## src/rtl/dmem_pkg.sv

```systemverilog
// Shared definitions for the data-memory arbiter: funct3 codes, requester ids,
// the first pipeline stage control struct and the access screening helper.
package dmem_pkg;

    localparam int F3_W = 3;

    localparam logic [F3_W-1:0] F3_LB  = 3'b000;
    localparam logic [F3_W-1:0] F3_LW  = 3'b010;
    localparam logic [F3_W-1:0] F3_LBU = 3'b100;

    localparam logic ID_M0 = 1'b0;
    localparam logic ID_M1 = 1'b1;

    localparam int NUM_PORTS = 2;

    // Control half of stage S1; address and data live beside it, sized by the
    // top-level parameters.
    typedef struct packed {
        logic            valid;
        logic            id;
        logic            we;
        logic [F3_W-1:0] funct3;
        logic            err;
    } s1_ctrl_t;

    function automatic logic access_err(
        input logic [F3_W-1:0] funct3,
        input logic [1:0]      addr_lo,
        input logic            out_of_range
    );
        logic bad_shape;
        case (funct3)
            F3_LB, F3_LBU: bad_shape = 1'b0;
            F3_LW:         bad_shape = (addr_lo != 2'b00);
            default:       bad_shape = 1'b1;
        endcase
        return bad_shape | out_of_range;
    endfunction

endpackage

```

## src/rtl/dmem_arbiter_if.sv

```systemverilog
// One requester's request/response bundle; master is the requester side,
// slave is the arbiter side.
interface dmem_arbiter_if #(
    parameter int DATA_WIDTH = 32,
    parameter int ADDR_WIDTH = 32
);
    logic                  req_valid;
    logic                  req_ready;
    logic                  req_we;
    logic [2:0]            req_funct3;
    logic [ADDR_WIDTH-1:0] req_addr;
    logic [DATA_WIDTH-1:0] req_wdata;
    logic                  rsp_valid;
    logic [DATA_WIDTH-1:0] rsp_rdata;
    logic                  rsp_err;

    modport master (
        output req_valid, req_we, req_funct3, req_addr, req_wdata,
        input  req_ready, rsp_valid, rsp_rdata, rsp_err
    );

    modport slave (
        input  req_valid, req_we, req_funct3, req_addr, req_wdata,
        output req_ready, rsp_valid, rsp_rdata, rsp_err
    );
endinterface

```

## src/rtl/dmem_arb_pick.sv

```systemverilog
// Two-way grant selection. Fixed m0 priority by default; defining
// DMEM_ARB_RR_EN switches to round-robin with a last-grant pointer.
module dmem_arb_pick
    import dmem_pkg::*;
(
`ifdef DMEM_ARB_RR_EN
    input  logic       clk,
    input  logic       rst,
`endif
    input  logic [1:0] valid,
    output logic [1:0] grant
);

`ifdef DMEM_ARB_RR_EN
    logic last_r;

    // Last-grant pointer; reset value makes m0 win the first conflict.
    always_ff @(posedge clk or posedge rst) begin
        if (rst) begin
            last_r <= ID_M1;
        end else if (grant != 2'b00) begin
            last_r <= grant[ID_M1];
        end else begin
            last_r <= last_r;
        end
    end

    // On conflict the port not granted last wins.
    always_comb begin
        grant = 2'b00;
        case (valid)
            2'b01:   grant = 2'b01;
            2'b10:   grant = 2'b10;
            2'b11:   grant = (last_r == ID_M1) ? 2'b01 : 2'b10;
            default: grant = 2'b00;
        endcase
    end
`else
    // Fixed priority, m0 highest.
    always_comb begin
        grant = 2'b00;
        case (valid)
            2'b01:   grant = 2'b01;
            2'b10:   grant = 2'b10;
            2'b11:   grant = 2'b01;
            default: grant = 2'b00;
        endcase
    end
`endif

endmodule

```

## src/rtl/dmem_arbiter.sv

```systemverilog
// Two-port arbiter/sequencer in front of the single-port data memory.
// Optional round-robin arbitration is selected with DMEM_ARB_RR_EN.
module dmem_arbiter
    import dmem_pkg::*;
#(
    parameter int DATA_WIDTH = 32,
    parameter int ADDR_WIDTH = 32,
    parameter int MEM_SIZE   = 64
) (
    input  logic                  clk,
    input  logic                  rst,
    dmem_arbiter_if.slave         m0,
    dmem_arbiter_if.slave         m1,
    output logic                  mem_wr_en,
    output logic [2:0]            mem_funct3,
    output logic [ADDR_WIDTH-1:0] mem_addr,
    output logic [DATA_WIDTH-1:0] mem_wr_data,
    input  logic [DATA_WIDTH-1:0] mem_rd_data
);

    localparam logic [ADDR_WIDTH-1:0] ADDR_LIMIT = ADDR_WIDTH'(MEM_SIZE * 32'sd4);

    logic [1:0]            valid_s;
    logic [1:0]            grant_s;
    logic                  accept_s;
    logic                  sel_id_s;
    logic                  sel_we_s;
    logic [2:0]            sel_funct3_s;
    logic [ADDR_WIDTH-1:0] sel_addr_s;
    logic [DATA_WIDTH-1:0] sel_wdata_s;
    logic                  sel_err_s;

    s1_ctrl_t              s1_r;
    logic [ADDR_WIDTH-1:0] s1_addr_r;
    logic [DATA_WIDTH-1:0] s1_wdata_r;
    logic                  mem_wr_en_r;

    logic [1:0]            rsp_hit_s;
    logic [DATA_WIDTH-1:0] load_data_s;
    logic [1:0]            rsp_valid_r;
    logic [1:0]            rsp_err_r;
    logic [DATA_WIDTH-1:0] rsp_rdata_r [NUM_PORTS];

    assign valid_s = {m1.req_valid, m0.req_valid};

    dmem_arb_pick u_pick (
`ifdef DMEM_ARB_RR_EN
        .clk   (clk),
        .rst   (rst),
`endif
        .valid (valid_s),
        .grant (grant_s)
    );

    assign m0.req_ready = grant_s[ID_M0];
    assign m1.req_ready = grant_s[ID_M1];
    assign accept_s     = |grant_s;

    // Route the granted request's fields and screen it before it can reach memory.
    always_comb begin
        sel_id_s     = ID_M0;
        sel_we_s     = m0.req_we;
        sel_funct3_s = m0.req_funct3;
        sel_addr_s   = m0.req_addr;
        sel_wdata_s  = m0.req_wdata;
        if (grant_s[ID_M1]) begin
            sel_id_s     = ID_M1;
            sel_we_s     = m1.req_we;
            sel_funct3_s = m1.req_funct3;
            sel_addr_s   = m1.req_addr;
            sel_wdata_s  = m1.req_wdata;
        end else begin
            sel_id_s     = ID_M0;
        end
        sel_err_s = access_err(sel_funct3_s, sel_addr_s[1:0], sel_addr_s >= ADDR_LIMIT);
    end

    // Stage S1: address/data only load on accept so the memory bus holds when idle.
    always_ff @(posedge clk or posedge rst) begin
        if (rst) begin
            s1_r        <= '0;
            s1_addr_r   <= '0;
            s1_wdata_r  <= '0;
            mem_wr_en_r <= 1'b0;
        end else if (accept_s) begin
            s1_r.valid  <= 1'b1;
            s1_r.id     <= sel_id_s;
            s1_r.we     <= sel_we_s;
            s1_r.funct3 <= sel_funct3_s;
            s1_r.err    <= sel_err_s;
            s1_addr_r   <= sel_addr_s;
            s1_wdata_r  <= sel_wdata_s;
            mem_wr_en_r <= sel_we_s & ~sel_err_s;
        end else begin
            s1_r.valid  <= 1'b0;
            mem_wr_en_r <= 1'b0;
        end
    end

    assign mem_wr_en   = mem_wr_en_r;
    assign mem_funct3  = s1_r.funct3;
    assign mem_addr    = s1_addr_r;
    assign mem_wr_data = s1_wdata_r;

    // Load data is only captured for clean loads; stores and rejects return zero.
    always_comb begin
        rsp_hit_s[ID_M0] = s1_r.valid & (s1_r.id == ID_M0);
        rsp_hit_s[ID_M1] = s1_r.valid & (s1_r.id == ID_M1);
        if (s1_r.valid & ~s1_r.we & ~s1_r.err) begin
            load_data_s = mem_rd_data;
        end else begin
            load_data_s = '0;
        end
    end

    // Response stage, steered to the requester recorded in S1.
    always_ff @(posedge clk or posedge rst) begin
        if (rst) begin
            rsp_valid_r <= 2'b00;
            rsp_err_r   <= 2'b00;
            for (int i = 0; i < NUM_PORTS; i++) begin
                rsp_rdata_r[i] <= '0;
            end
        end else begin
            rsp_valid_r <= rsp_hit_s;
            rsp_err_r   <= rsp_hit_s & {2{s1_r.err}};
            for (int i = 0; i < NUM_PORTS; i++) begin
                rsp_rdata_r[i] <= rsp_hit_s[i] ? load_data_s : '0;
            end
        end
    end

    assign m0.rsp_valid = rsp_valid_r[ID_M0];
    assign m0.rsp_err   = rsp_err_r[ID_M0];
    assign m0.rsp_rdata = rsp_rdata_r[ID_M0];
    assign m1.rsp_valid = rsp_valid_r[ID_M1];
    assign m1.rsp_err   = rsp_err_r[ID_M1];
    assign m1.rsp_rdata = rsp_rdata_r[ID_M1];

endmodule

```

## src/flat_wrapper.sv

```systemverilog
// flat-port wrapper written by rule: the top's interface ports become plain ports
module dmem_arbiter_flat import dmem_pkg::*;
#(
    parameter int DATA_WIDTH = 32,
    parameter int ADDR_WIDTH = 32,
    parameter int MEM_SIZE   = 64
)
  (clk, rst, mem_wr_en, mem_funct3, mem_addr, mem_wr_data, mem_rd_data, m0_req_valid, m0_req_we, m0_req_funct3, m0_req_addr, m0_req_wdata, m0_req_ready, m0_rsp_valid, m0_rsp_rdata, m0_rsp_err, m1_req_valid, m1_req_we, m1_req_funct3, m1_req_addr, m1_req_wdata, m1_req_ready, m1_rsp_valid, m1_rsp_rdata, m1_rsp_err);
  dmem_arbiter_if #(.DATA_WIDTH(DATA_WIDTH), .ADDR_WIDTH(ADDR_WIDTH)) m0_i ();
  dmem_arbiter_if #(.DATA_WIDTH(DATA_WIDTH), .ADDR_WIDTH(ADDR_WIDTH)) m1_i ();
  input  logic clk;
  input  logic rst;
  output logic mem_wr_en;
  output logic [2:0] mem_funct3;
  output logic [ADDR_WIDTH-1:0] mem_addr;
  output logic [DATA_WIDTH-1:0] mem_wr_data;
  input  logic [DATA_WIDTH-1:0] mem_rd_data;
  input wire logic [$bits(m0_i.req_valid)-1:0] m0_req_valid;
  input wire logic [$bits(m0_i.req_we)-1:0] m0_req_we;
  input wire logic [$bits(m0_i.req_funct3)-1:0] m0_req_funct3;
  input wire logic [$bits(m0_i.req_addr)-1:0] m0_req_addr;
  input wire logic [$bits(m0_i.req_wdata)-1:0] m0_req_wdata;
  output wire logic [$bits(m0_i.req_ready)-1:0] m0_req_ready;
  output wire logic [$bits(m0_i.rsp_valid)-1:0] m0_rsp_valid;
  output wire logic [$bits(m0_i.rsp_rdata)-1:0] m0_rsp_rdata;
  output wire logic [$bits(m0_i.rsp_err)-1:0] m0_rsp_err;
  input wire logic [$bits(m1_i.req_valid)-1:0] m1_req_valid;
  input wire logic [$bits(m1_i.req_we)-1:0] m1_req_we;
  input wire logic [$bits(m1_i.req_funct3)-1:0] m1_req_funct3;
  input wire logic [$bits(m1_i.req_addr)-1:0] m1_req_addr;
  input wire logic [$bits(m1_i.req_wdata)-1:0] m1_req_wdata;
  output wire logic [$bits(m1_i.req_ready)-1:0] m1_req_ready;
  output wire logic [$bits(m1_i.rsp_valid)-1:0] m1_rsp_valid;
  output wire logic [$bits(m1_i.rsp_rdata)-1:0] m1_rsp_rdata;
  output wire logic [$bits(m1_i.rsp_err)-1:0] m1_rsp_err;
  assign m0_i.req_valid = m0_req_valid;
  assign m0_i.req_we = m0_req_we;
  assign m0_i.req_funct3 = m0_req_funct3;
  assign m0_i.req_addr = m0_req_addr;
  assign m0_i.req_wdata = m0_req_wdata;
  assign m0_req_ready = m0_i.req_ready;
  assign m0_rsp_valid = m0_i.rsp_valid;
  assign m0_rsp_rdata = m0_i.rsp_rdata;
  assign m0_rsp_err = m0_i.rsp_err;
  assign m1_i.req_valid = m1_req_valid;
  assign m1_i.req_we = m1_req_we;
  assign m1_i.req_funct3 = m1_req_funct3;
  assign m1_i.req_addr = m1_req_addr;
  assign m1_i.req_wdata = m1_req_wdata;
  assign m1_req_ready = m1_i.req_ready;
  assign m1_rsp_valid = m1_i.rsp_valid;
  assign m1_rsp_rdata = m1_i.rsp_rdata;
  assign m1_rsp_err = m1_i.rsp_err;
  dmem_arbiter #(.DATA_WIDTH(DATA_WIDTH), .ADDR_WIDTH(ADDR_WIDTH), .MEM_SIZE(MEM_SIZE)) u_core (.clk(clk), .rst(rst), .m0(m0_i), .m1(m1_i), .mem_wr_en(mem_wr_en), .mem_funct3(mem_funct3), .mem_addr(mem_addr), .mem_wr_data(mem_wr_data), .mem_rd_data(mem_rd_data));
endmodule
```

## config.mk

```make
export PLATFORM = ihp-sg13g2
export DESIGN_NAME = dmem_arbiter_flat
export DESIGN_NICKNAME = d
export VERILOG_FILES = /design/src/rtl/dmem_pkg.sv /design/src/rtl/dmem_arbiter_if.sv /design/src/rtl/dmem_arb_pick.sv /design/src/rtl/dmem_arbiter.sv /design/src/flat_wrapper.sv
export SDC_FILE = /design/constraint.sdc
export NUM_CORES = 1
export LEC_CHECK = 0
export BUFFER_PORTS_ARGS = -buffer_cell sg13g2_buf_2
export CAP_MARGIN = 10
export CORE_UTILIZATION = 35
export DETAILED_ROUTE_END_ITERATION = 16
export GPL_TIMING_DRIVEN = 0
export HOLD_SLACK_MARGIN = 0.06
export PLACE_DENSITY = 0.62
export SLEW_MARGIN = 20
export SYNTH_ARGS = -nofsm -noshare
export SYNTH_HDL_FRONTEND = slang
export SYNTH_SLANG_ARGS = --single-unit
```

## constraint.sdc

```tcl
create_clock -name clk -period 4 [get_ports clk]
set_input_delay 0.2 -clock clk [delete_from_list [all_inputs] [get_ports clk]]
set_output_delay 0.2 -clock clk [all_outputs]
set_load 0.01 [all_outputs]
```

# [Word-level counts from Yosys, hierarchy flattened]
# Index checks and enable logic that the tools add are counted.
[classes] n_mux=12 n_lt_le_gt_ge=1 n_eq_ne=5 bitwise=11 reduce_logical=5
[op_table] operator="32-bit 2-to-1 mux" count=5
[op_table] operator="32-bit by 9-bit >= comparator with 1-bit output, second input constant" count=1
[op_table] operator="2-bit OR reduction" count=3
[op_table] operator="1-bit AND" count=5
[op_table] operator="2-bit equality test, second input constant" count=2
[op_table] operator="1-bit 2-to-1 mux" count=4
[op_table] operator="1-bit inverter" count=4
[op_table] operator="2-bit case mux with 2 select lines" count=1
[op_table] operator="3-bit by 2-bit equality test with 1-bit output, second input constant" count=1
[op_table] operator="3-bit equality test, second input constant" count=1
[op_table] operator="3-bit logical NOT" count=1
[op_table] operator="3-bit 2-to-1 mux" count=1
[op_table] operator="2-bit AND" count=1
[op_table] operator="2-bit by 1-bit equality test with 1-bit output, second input constant" count=1
[op_table] operator="1-bit case mux with 2 select lines" count=1
[op_table] operator="2-bit nonzero test" count=1
[op_table] operator="1-bit OR" count=1
[word_totals] wordCells=46 register_bits=140 output_inout_bits=138 input_bits=172

# [Longest topological paths before layout]
# Gate-level depths: netlist of the first run.
[logic_depth] word_depth=11 depth_mapped=6 depth_no_buf=5

# [Hierarchy]
# From an unflattened synthesis of the first run, not the netlist that was laid out.
[unflattened] hier_cells=562 area_unflattened_um2=10737.3
[by_module_without_submodules] module="dmem_arbiter" n_inst=1 area_each_um2=10717.4 cells_per_inst=560 seq_area_each_um2=6858.4
[by_module_without_submodules] module="dmem_arb_pick" n_inst=1 area_each_um2=20.0 cells_per_inst=2 seq_area_each_um2=0.0

# [Worst setup path before layout of the first run]
# No wires, ideal clock.
[synth_timing] path_kind="input port to flip-flop" from="input m1_req_valid" to="register u_core.mem_wr_en_r, in the netlist u_core.mem_wr_en" t_required_ps=3883 slack_ps=3031 n_path_buf=1 stages=5 setup_ps=117 arrival_ps=853 path_cell_list="buf_8 nor2b_2 mux2_1 nor4_2 and2_1"
[synth_between] elab_chain_cells=11 word_cells_on_any_way=20 classes_between="order compare (1); eq/ne (5); mux (6); bitwise (3); reduce/logical (5)"
[synth_rtl] element="start: declaration" line_no="flat_wrapper.sv:27" rtl="input wire logic [$bits(m1_i.req_valid)-1:0] m1_req_valid;"
[synth_rtl] element="2-bit equality test / 2-bit by 1-bit equality test with 1-bit output (equally long branches)" line_no="dmem_arb_pick.sv:42" rtl="case (valid)"
[synth_rtl] element="2-bit OR reduction (no source line)"
[synth_rtl] element="2-bit case mux with 2 select lines (*)" line_no="dmem_arb_pick.sv:42"
[synth_rtl] element="named net m1_req_ready" line_no="flat_wrapper.sv:32" rtl="output wire logic [$bits(m1_i.req_ready)-1:0] m1_req_ready;"
[synth_rtl] element="branches (longest 7 deep; another with 32-bit by 9-bit >= comparator with 1-bit output)"
[synth_rtl] element="1-bit 2-to-1 mux (*)" line_no="dmem_arbiter.sv:85" rtl="end else if (accept_s) begin"
[synth_rtl] element="end signal: assignment" line_no="dmem_arbiter.sv:93" rtl="mem_wr_en_r <= sel_we_s & ~sel_err_s;"
[synth_rtl] element="end: declaration" line_no="dmem_arbiter.sv:36" rtl="logic mem_wr_en_r;"
# Mark *: on every way through the listed nets, which the timed path passes.
# A chain may end at the register's enable or synchronous reset.

# [Worst setup path after layout of the first run]
[layout_timing] from="input m0_req_valid" to="register u_core.s1_wdata_r[0], in the netlist u_core.mem_wr_data[0]"
[layout_between] elab_chain_cells=4 word_cells_on_any_way=7 classes_between="eq/ne (3); mux (2); reduce/logical (2)"
[layout_rtl] element="start: declaration" line_no="flat_wrapper.sv:18" rtl="input wire logic [$bits(m0_i.req_valid)-1:0] m0_req_valid;"
[layout_rtl] element="2-bit equality test / 2-bit by 1-bit equality test with 1-bit output (equally long branches)" line_no="dmem_arb_pick.sv:42"
[layout_rtl] element="2-bit OR reduction (no source line)"
[layout_rtl] element="2-bit case mux with 2 select lines (*)" line_no="dmem_arb_pick.sv:42"
[layout_rtl] element="32-bit 2-to-1 mux / 2-bit OR reduction (equally long branches)" line_no="dmem_arbiter.sv:66, dmem_arbiter.sv:57"
[layout_rtl] element="end signal: assignment" line_no="dmem_arbiter.sv:92" rtl="s1_wdata_r <= sel_wdata_s;"
[layout_rtl] element="end: declaration" line_no="dmem_arbiter.sv:35" rtl="logic [DATA_WIDTH-1:0] s1_wdata_r;"
# Every way passes the cells marked *; elsewhere a longest branch is shown, timed or not.

==> impl_summary.log, run 1 <==
[metrics] top cell type by total area after synthesis: sg13g2_dfrbpq_1
[metrics] primary flip-flop cell chosen by synthesis mapping: sg13g2_dfrbpq_1
[metrics] sum of buffers and inverters on the critical path: 7
[metrics] die width: 211 µm
[metrics] number of placed I/O pins: 310
[metrics] WHS Path Cells: 4
[metrics] effective utilization at floorplan: 35.4%
[metrics] routed vias/inst: 5.38
[metrics] total gr overflow: 0
[metrics] worst setup path category: in2reg
[metrics] normalized max-slew margin: 82.5%
[metrics] share of final-layout standard cells stronger than drive strength 1: 35.3%
[metrics] Leakage: 987 nW
[metrics] worst clock skew: 11.1 ps
[metrics] setup TNS after final layout: 0 ps
[metrics] clock sink count: 140
[metrics] violations in the final reports: fanout limit
[metrics] CP dominant cell by count: sg13g2_buf_1
[metrics] post-layout instance count excluding filler cells: 1093
[metrics] fraction of synthesized cell area taken by the top area cell type: 63.6%
[metrics] detailed placement HPWL: 25200 µm
[metrics] 1st-pass router iterations: 4
[metrics] site row count: 46
[metrics] number of setup buffers added after CTS: 0
[metrics] end point of the worst hold path: u_core.mem_wr_data[10]$_DFFE_PP0P_
[metrics] number of synthesis warnings: 1
[metrics] Critical Path AT: 1850 ps
[metrics] cell type of the slowest stage on the worst timing path: sg13g2_dlygate4sd3_1
[metrics] number of instances in the synthesized netlist: 561
[metrics] Metal3 Wirelength: 15400 µm
[metrics] number of synthesized register bits: 140
[metrics] vias post-DR: 5885
[metrics] Largest delay share family, worst path: buffers and inverters
[metrics] worst vdd ir: 3.40 mV
[metrics] final setup violating endpoints: 0
[metrics] number of buffers on the longest clock path: 3
[metrics] layout-stage area growth over the synthesis result: 60.4%
[metrics] critical-path maximum fanout: 8
[metrics] global placement routability congestion: 0.587
[metrics] leading cell type by number of instances after synthesis: sg13g2_dfrbpq_1
[metrics] # port buffers: 307
[metrics] maximum number of pins on one net before global-route repair: 17
[metrics] RSZ-0062 raised after global routing: no
[metrics] startpoint of the lowest-slack register-to-register path: u_core.s1_r[5]$_DFFE_PP0P_
[metrics] final worst path period need: 1600 ps
[metrics] fraction of the yosys area taken by sequential cells: 63.6%
[metrics] number of design rule violations left after detail routing: 0
[metrics] # H-tree levels: 5
[metrics] critical path capture point type: flop
[metrics] R2R depth: 5
[metrics] Clk pin slew, worst setup/hold paths: 30 ps
[metrics] startpoint type of the worst setup path: input port
[metrics] routed length on Metal2: 17500 µm
[metrics] synth top area cells: sg13g2_dfrbpq_1, sg13g2_and2_1, sg13g2_o21ai_1
[metrics] Final ANT Viol Nets: 0
[metrics] total number of nets in the final design: 1255
[metrics] endpoints failing hold: 0
[metrics] ratio of total power to cell area: 233 nW/µm²
[metrics] first-pass GRT wire length: 48700 µm
[metrics] vias in the first global route: 6218
[metrics] required time of the critical path: 4250 ps
[metrics] Starting DRT DRC Count: 207
[metrics] antenna violations before repair: 0
[metrics] most numerous cell types in the synthesized netlist: sg13g2_dfrbpq_1, sg13g2_and2_1, sg13g2_nand2_1, sg13g2_o21ai_1, sg13g2_a21oi_1
[metrics] transition time at the pin with the least slew margin: 439 ps
[metrics] wire length on Metal4: 620 µm
[metrics] total of hold buffers inserted after clock tree synthesis: 107
[metrics] number of well-tap cells placed: 0
[metrics] status: finished, violations left
[metrics] synthesized cell area: 10800 µm²
[metrics] library cell used as clock root buffer: sg13g2_buf_8
[metrics] Total Die Area: 44300 µm²
[metrics] overall power after layout: 0.00402 W
[metrics] number of CTS-inserted buffers: 49
[metrics] routed length per instance: 30.7 µm
[metrics] critical path cell sequence: dlygate4sd3_1, buf_8, buf_2, buf_1, buf_1, buf_1, nand2_1, o21ai_1, dlygate4sd3_1
[metrics] Mapped Avg Cell Area: 19.2 µm²
[metrics] floorplan die height: 211 µm
[metrics] Max Transition Viols Final: 0
[metrics] number of max-fanout violations in the final report: 1
[metrics] Placed Cells incl. Taps: 925
[metrics] aggregate global-route resource usage: 9.87%
[metrics] path class of the lowest-slack min-delay path: in2reg
[metrics] f_max: 624 MHz
[metrics] end of the worst register-to-register path: u_core.m1.rsp_rdata[20]$_DFF_PP0_
[metrics] largest incremental delay on the critical path: 390 ps
[metrics] slack of the worst reg-to-reg path: 2780 ps
[metrics] CTS tree: done
[metrics] core area: 30500 µm²
[metrics] count of max-cap constraint violations: 0
[metrics] worst skew pair latency: 370 ps
[metrics] number of distinct library cells after synthesis: 22
[metrics] antenna fix cells: 0
[metrics] ratio of final minimum period to clock period: 40.1%
[metrics] Min-Delay Startpoint: m1_req_wdata[10]
[metrics] post-synthesis net count: 733
[metrics] Resized cells post-CTS: 0
[metrics] total detailed-routing wirelength: 33600 µm
[metrics] final core utilization: 56.8%
-- logic make-up (layout without fill, tap and decap cells) --
logic type | count (synthesis) | after routing | share of synthesized area, %
compound gates | 139 | 139 | 11.7
buf+inv | 45 | 577 | 4.51
flops | 140 | 140 | 63.6
mux | 1 | 1 | 0.168
simple gates | 236 | 236 | 20.0
-- layer usage --
metal	global-route usage [%]	share of wire [%]	up-vias
Metal1	-	-	3035
Metal5	0	0	-
Metal3	16.0	46	101
Metal2	24.0	52	2749
Metal4	0.250	1.8	0
-- worst min-delay path, cell delays in order --
cell and delay [ps]:
sg13g2_buf_2 60, sg13g2_and2_1 60, sg13g2_a21oi_1 40, sg13g2_o21ai_1 50
-- cell usage in the layout, fill, tap and decap left out, types with 3 or more instances in the layout --
master,n
sg13g2_buf_2,313
sg13g2_dfrbpq_1,140
sg13g2_and2_1,135
sg13g2_dlygate4sd3_1,107
sg13g2_buf_1,83
sg13g2_nand2_1,72
sg13g2_o21ai_1,69
sg13g2_a21oi_1,68
sg13g2_buf_8,42
sg13g2_buf_16,16
sg13g2_inv_1,13
sg13g2_nor4_2,11
sg13g2_nor3_1,6
sg13g2_nor2_1,3
sg13g2_nor4_1,3
-- cell type report --
cell class | count | area [µm²]
Timing Repair Buffer | 471 | 4950
Multi-Input combinational cell | 376 | 3440
Fill cell | 1602 | 13200
Clock inverter | 12 | 65.3
Buffer | 41 | 455
Inverter | 4 | 30.8
Sequential cell | 140 | 6860
Clock buffer | 49 | 1500
-- flip-flops by register name (all words and copies together), names as in the netlist --
signal               cells
u_core.m0.rsp_rdata     32
u_core.m1.rsp_rdata     32
u_core.mem_addr         32
u_core.mem_funct3        3
u_core.mem_wr_data      32
u_core.mem_wr_en         1
u_core.rsp_err_r         2
u_core.rsp_valid_r       2
u_core.s1_r              4
-- per-stage QoR --
| stage | hold slack, ps | instance area [µm²] | setup WS (ps) |
|---|---|---|---|
| floorplan | 272 | 10800 | 1200 |
| detailed placement | 285 | 14000 | 2520 |
| CTS | 64.5 | 17300 | 2390 |
| global route | 71.9 | 17300 | 2310 |
| finish | 85.6 | 17300 | 2400 |
| global placement | 284 | 13600 | 186 |
-- power breakdown --
| part | total, W | switching, W | internal (W) |
|---|---|---|---|
| Clock | 0.00171 | 0.000515 | 0.00119 |
| Combinational | 0.000339 | 0.000158 | 0.000181 |
| Sequential | 0.00197 | 0.0000208 | 0.00195 |
| Total | 0.00402 | 0.000694 | 0.00333 |
-- worst max path at each step --
stage                  from                                  to  slack, ps  cells past startpoint
6_report       m0_req_valid   u_core.mem_wr_data[0]$_DFFE_PP0P_       2400                      9
5_1_grt        m0_req_valid   u_core.mem_wr_data[1]$_DFFE_PP0P_       2310                      9
4_1_cts        m0_req_valid   u_core.mem_wr_data[0]$_DFFE_PP0P_       2390                      9
3_5_place_dp            rst   u_core.m1.rsp_rdata[20]$_DFF_PP0_       2520                      6
3_3_place_gp            rst  u_core.mem_wr_data[23]$_DFFE_PP0P_        190                      2
2_1_floorplan           rst    u_core.m0.rsp_rdata[0]$_DFF_PP0_       1200                      1
(Power assumes the default switching activity.)
==> run 2, diff against run 1 <==
- PLACE_DENSITY: 0.62 -> 0.64
- clock period: 4 -> 1.47 ns (I/O delays scaled with it)
==> run 2 against run 1 <==
- the flow still finishes with violations (fanout limit)
- worst setup slack worse by 2200 ps
- critical path depth fell by 4
- first-iteration DRC count rose by 10%
- flip-flop and latch count unchanged
- total power grew to 2.8 times the previous value
- sequential share of layout area is 2.4 points lower
- wire length up 4.2%
- cell area up 6.3%
- critical path type is now reg2reg
- highest routed layer unchanged
==> impl_summary.log, run 2 (synthesis results as in run 1) <==
[metrics] Metal3 Wirelength: 16000 µm
[metrics] Area after DPL: 14000 µm²
[metrics] maximum number of pins on one net before global-route repair: 17
[metrics] wire length on Metal4: 1100 µm
[metrics] Max Transition Viols Final: 0
[metrics] final setup violating endpoints: 0
[metrics] status: finished, violations left
[metrics] vias post-DR: 6308
[metrics] f_max: 807 MHz
[metrics] number of well-tap cells placed: 0
[metrics] count of max-cap constraint violations: 0
[metrics] final worst path period need: 1240 ps
[metrics] critical path capture point: u_core.m1.rsp_rdata[17]$_DFF_PP0_
[metrics] effective utilization at floorplan: 35.4%
[metrics] ratio of total power to cell area: 606 nW/µm²
[metrics] routed vias/inst: 5.43
[metrics] core area: 30500 µm²
[metrics] RSZ-0062 raised after global routing: no
[metrics] Min-Delay Startpoint: m1_req_valid
[metrics] worst vdd ir: 13.7 mV
[metrics] R2R depth: 5
[metrics] clock sink count: 140
[metrics] aggregate global-route resource usage: 10.4%
[metrics] Total Die Area: 44300 µm²
[metrics] total number of nets in the final design: 1323
[metrics] setup TNS after final layout: 0 ps
[metrics] slack of the worst reg-to-reg path: 230 ps
[metrics] library cell used as clock root buffer: sg13g2_buf_8
[metrics] transition time at the pin with the least slew margin: 415 ps
[metrics] number of max-fanout violations in the final report: 1
[metrics] Placed Cells incl. Taps: 927
[metrics] startpoint of the lowest-slack register-to-register path: u_core.s1_r[5]$_DFFE_PP0P_
[metrics] start point of the critical path: u_core.s1_r[5]$_DFFE_PP0P_
[metrics] Resized cells post-CTS: 0
[metrics] normalized max-slew margin: 83.4%
[metrics] commonest non-fill, non-tap cell in the layout: sg13g2_buf_2
[metrics] Critical Path AT: 1490 ps
[metrics] share of final-layout standard cells stronger than drive strength 1: 33.3%
[metrics] global placement routability congestion: 0.588
[metrics] commonest cells after routing, fill and taps aside: sg13g2_buf_2, sg13g2_dlygate4sd3_1, sg13g2_dfrbpq_1
[metrics] violations in the final reports: fanout limit
[metrics] required time of the critical path: 1720 ps
[metrics] # H-tree levels: 5
[metrics] number of design rule violations left after detail routing: 0
[metrics] Clk pin slew, worst setup/hold paths: 20 ps
[metrics] Leakage: 946 nW
[metrics] number of CTS-inserted buffers: 49
[metrics] first-pass GRT wire length: 51500 µm
[metrics] floorplan die height: 211 µm
[metrics] path class of the lowest-slack min-delay path: in2reg
[metrics] worst setup path category: reg2reg
[metrics] CTS tree: done
[metrics] number of placed I/O pins: 310
[metrics] routed length per instance: 30.2 µm
[metrics] critical-path maximum fanout: 8
[metrics] critical path capture point type: flop
[metrics] end of the worst register-to-register path: u_core.m1.rsp_rdata[17]$_DFF_PP0_
[metrics] site row count: 46
[metrics] worst skew pair latency: 370 ps
[metrics] Starting DRT DRC Count: 228
[metrics] die width: 211 µm
[metrics] total detailed-routing wirelength: 35000 µm
[metrics] post-layout instance count excluding filler cells: 1161
[metrics] layout-stage area growth over the synthesis result: 70.6%
[metrics] 1st-pass router iterations: 4
[metrics] design area: 18400 µm²
[metrics] total gr overflow: 0
[metrics] endpoints failing hold: 0
[metrics] routed length on Metal2: 17900 µm
[metrics] count of fill cells added during filler insertion: 1501
[metrics] vias in the first global route: 6543
[metrics] ratio of final minimum period to clock period: 84.3%
[metrics] detailed placement HPWL: 25500 µm
[metrics] total of hold buffers inserted after clock tree synthesis: 173
[metrics] number of setup buffers added after CTS: 0
[metrics] antenna violations before repair: 0
[metrics] # port buffers: 307
[metrics] Final ANT Viol Nets: 0
[metrics] antenna fix cells: 0
[metrics] worst clock skew: 10.3 ps
[metrics] number of buffers on the longest clock path: 3
[metrics] startpoint type of the worst setup path: flop
run 2: power by group:
group          switching, W  internal [W]
logic              0.000451      0.000654
clock network       0.00142       0.00325
registers         0.0000598       0.00532
run 2: worst min path at each step:
stage	end	depth (start not counted)
2_1_floorplan	u_core.m0.rsp_rdata[0]$_DFF_PP0_	1
3_3_place_gp	u_core.m0.rsp_rdata[1]$_DFF_PP0_	2
3_5_place_dp	u_core.m1.rsp_rdata[27]$_DFF_PP0_	2
4_1_cts	u_core.mem_wr_en$_DFF_PP0_	5
5_1_grt	u_core.s1_r[5]$_DFFE_PP0P_	4
6_report	u_core.s1_r[5]$_DFFE_PP0P_	4
run 2: metal layers:
layer / share of wire, % / global-route usage, % / vias to the layer above
Metal2: 51 / 25.7 / 2965
Metal5: 0 / 0 / -
Metal3: 46 / 16.5 / 160
Metal4: 3.1 / 0.230 / 0
Metal1: - / - / 3183
run 2: worst max-delay path: stages (launching register included):
cell and delay [ps]:
sg13g2_dfrbpq_1 200, sg13g2_inv_2 50, sg13g2_nor4_2 370, sg13g2_buf_8 180, sg13g2_buf_1 180, sg13g2_and2_1 130
run 2: area by class of cell:
type	instances	area (µm²)	area share [%]
sequential	140	6860	37.3
multi-input combinational	376	3440	18.7
inverter	4	36.3	0.197
buffer	41	455	2.48
timing repair buffer	539	6040	32.8
clock buffer	49	1500	8.18
clock inverter	12	65.3	0.355
run 2: metrics by stage:
step	hold slack (ps)	total power [W]	util (%)	worst slack, ps
floorplan	160	0.00570	-	579
global placement	230	0.00610	44.6	175
global route	74.2	0.0115	60.4	131
CTS	61.6	0.0112	60.4	222
finish	61.7	0.0111	60.4	230
detailed placement	230	0.00615	46.0	119
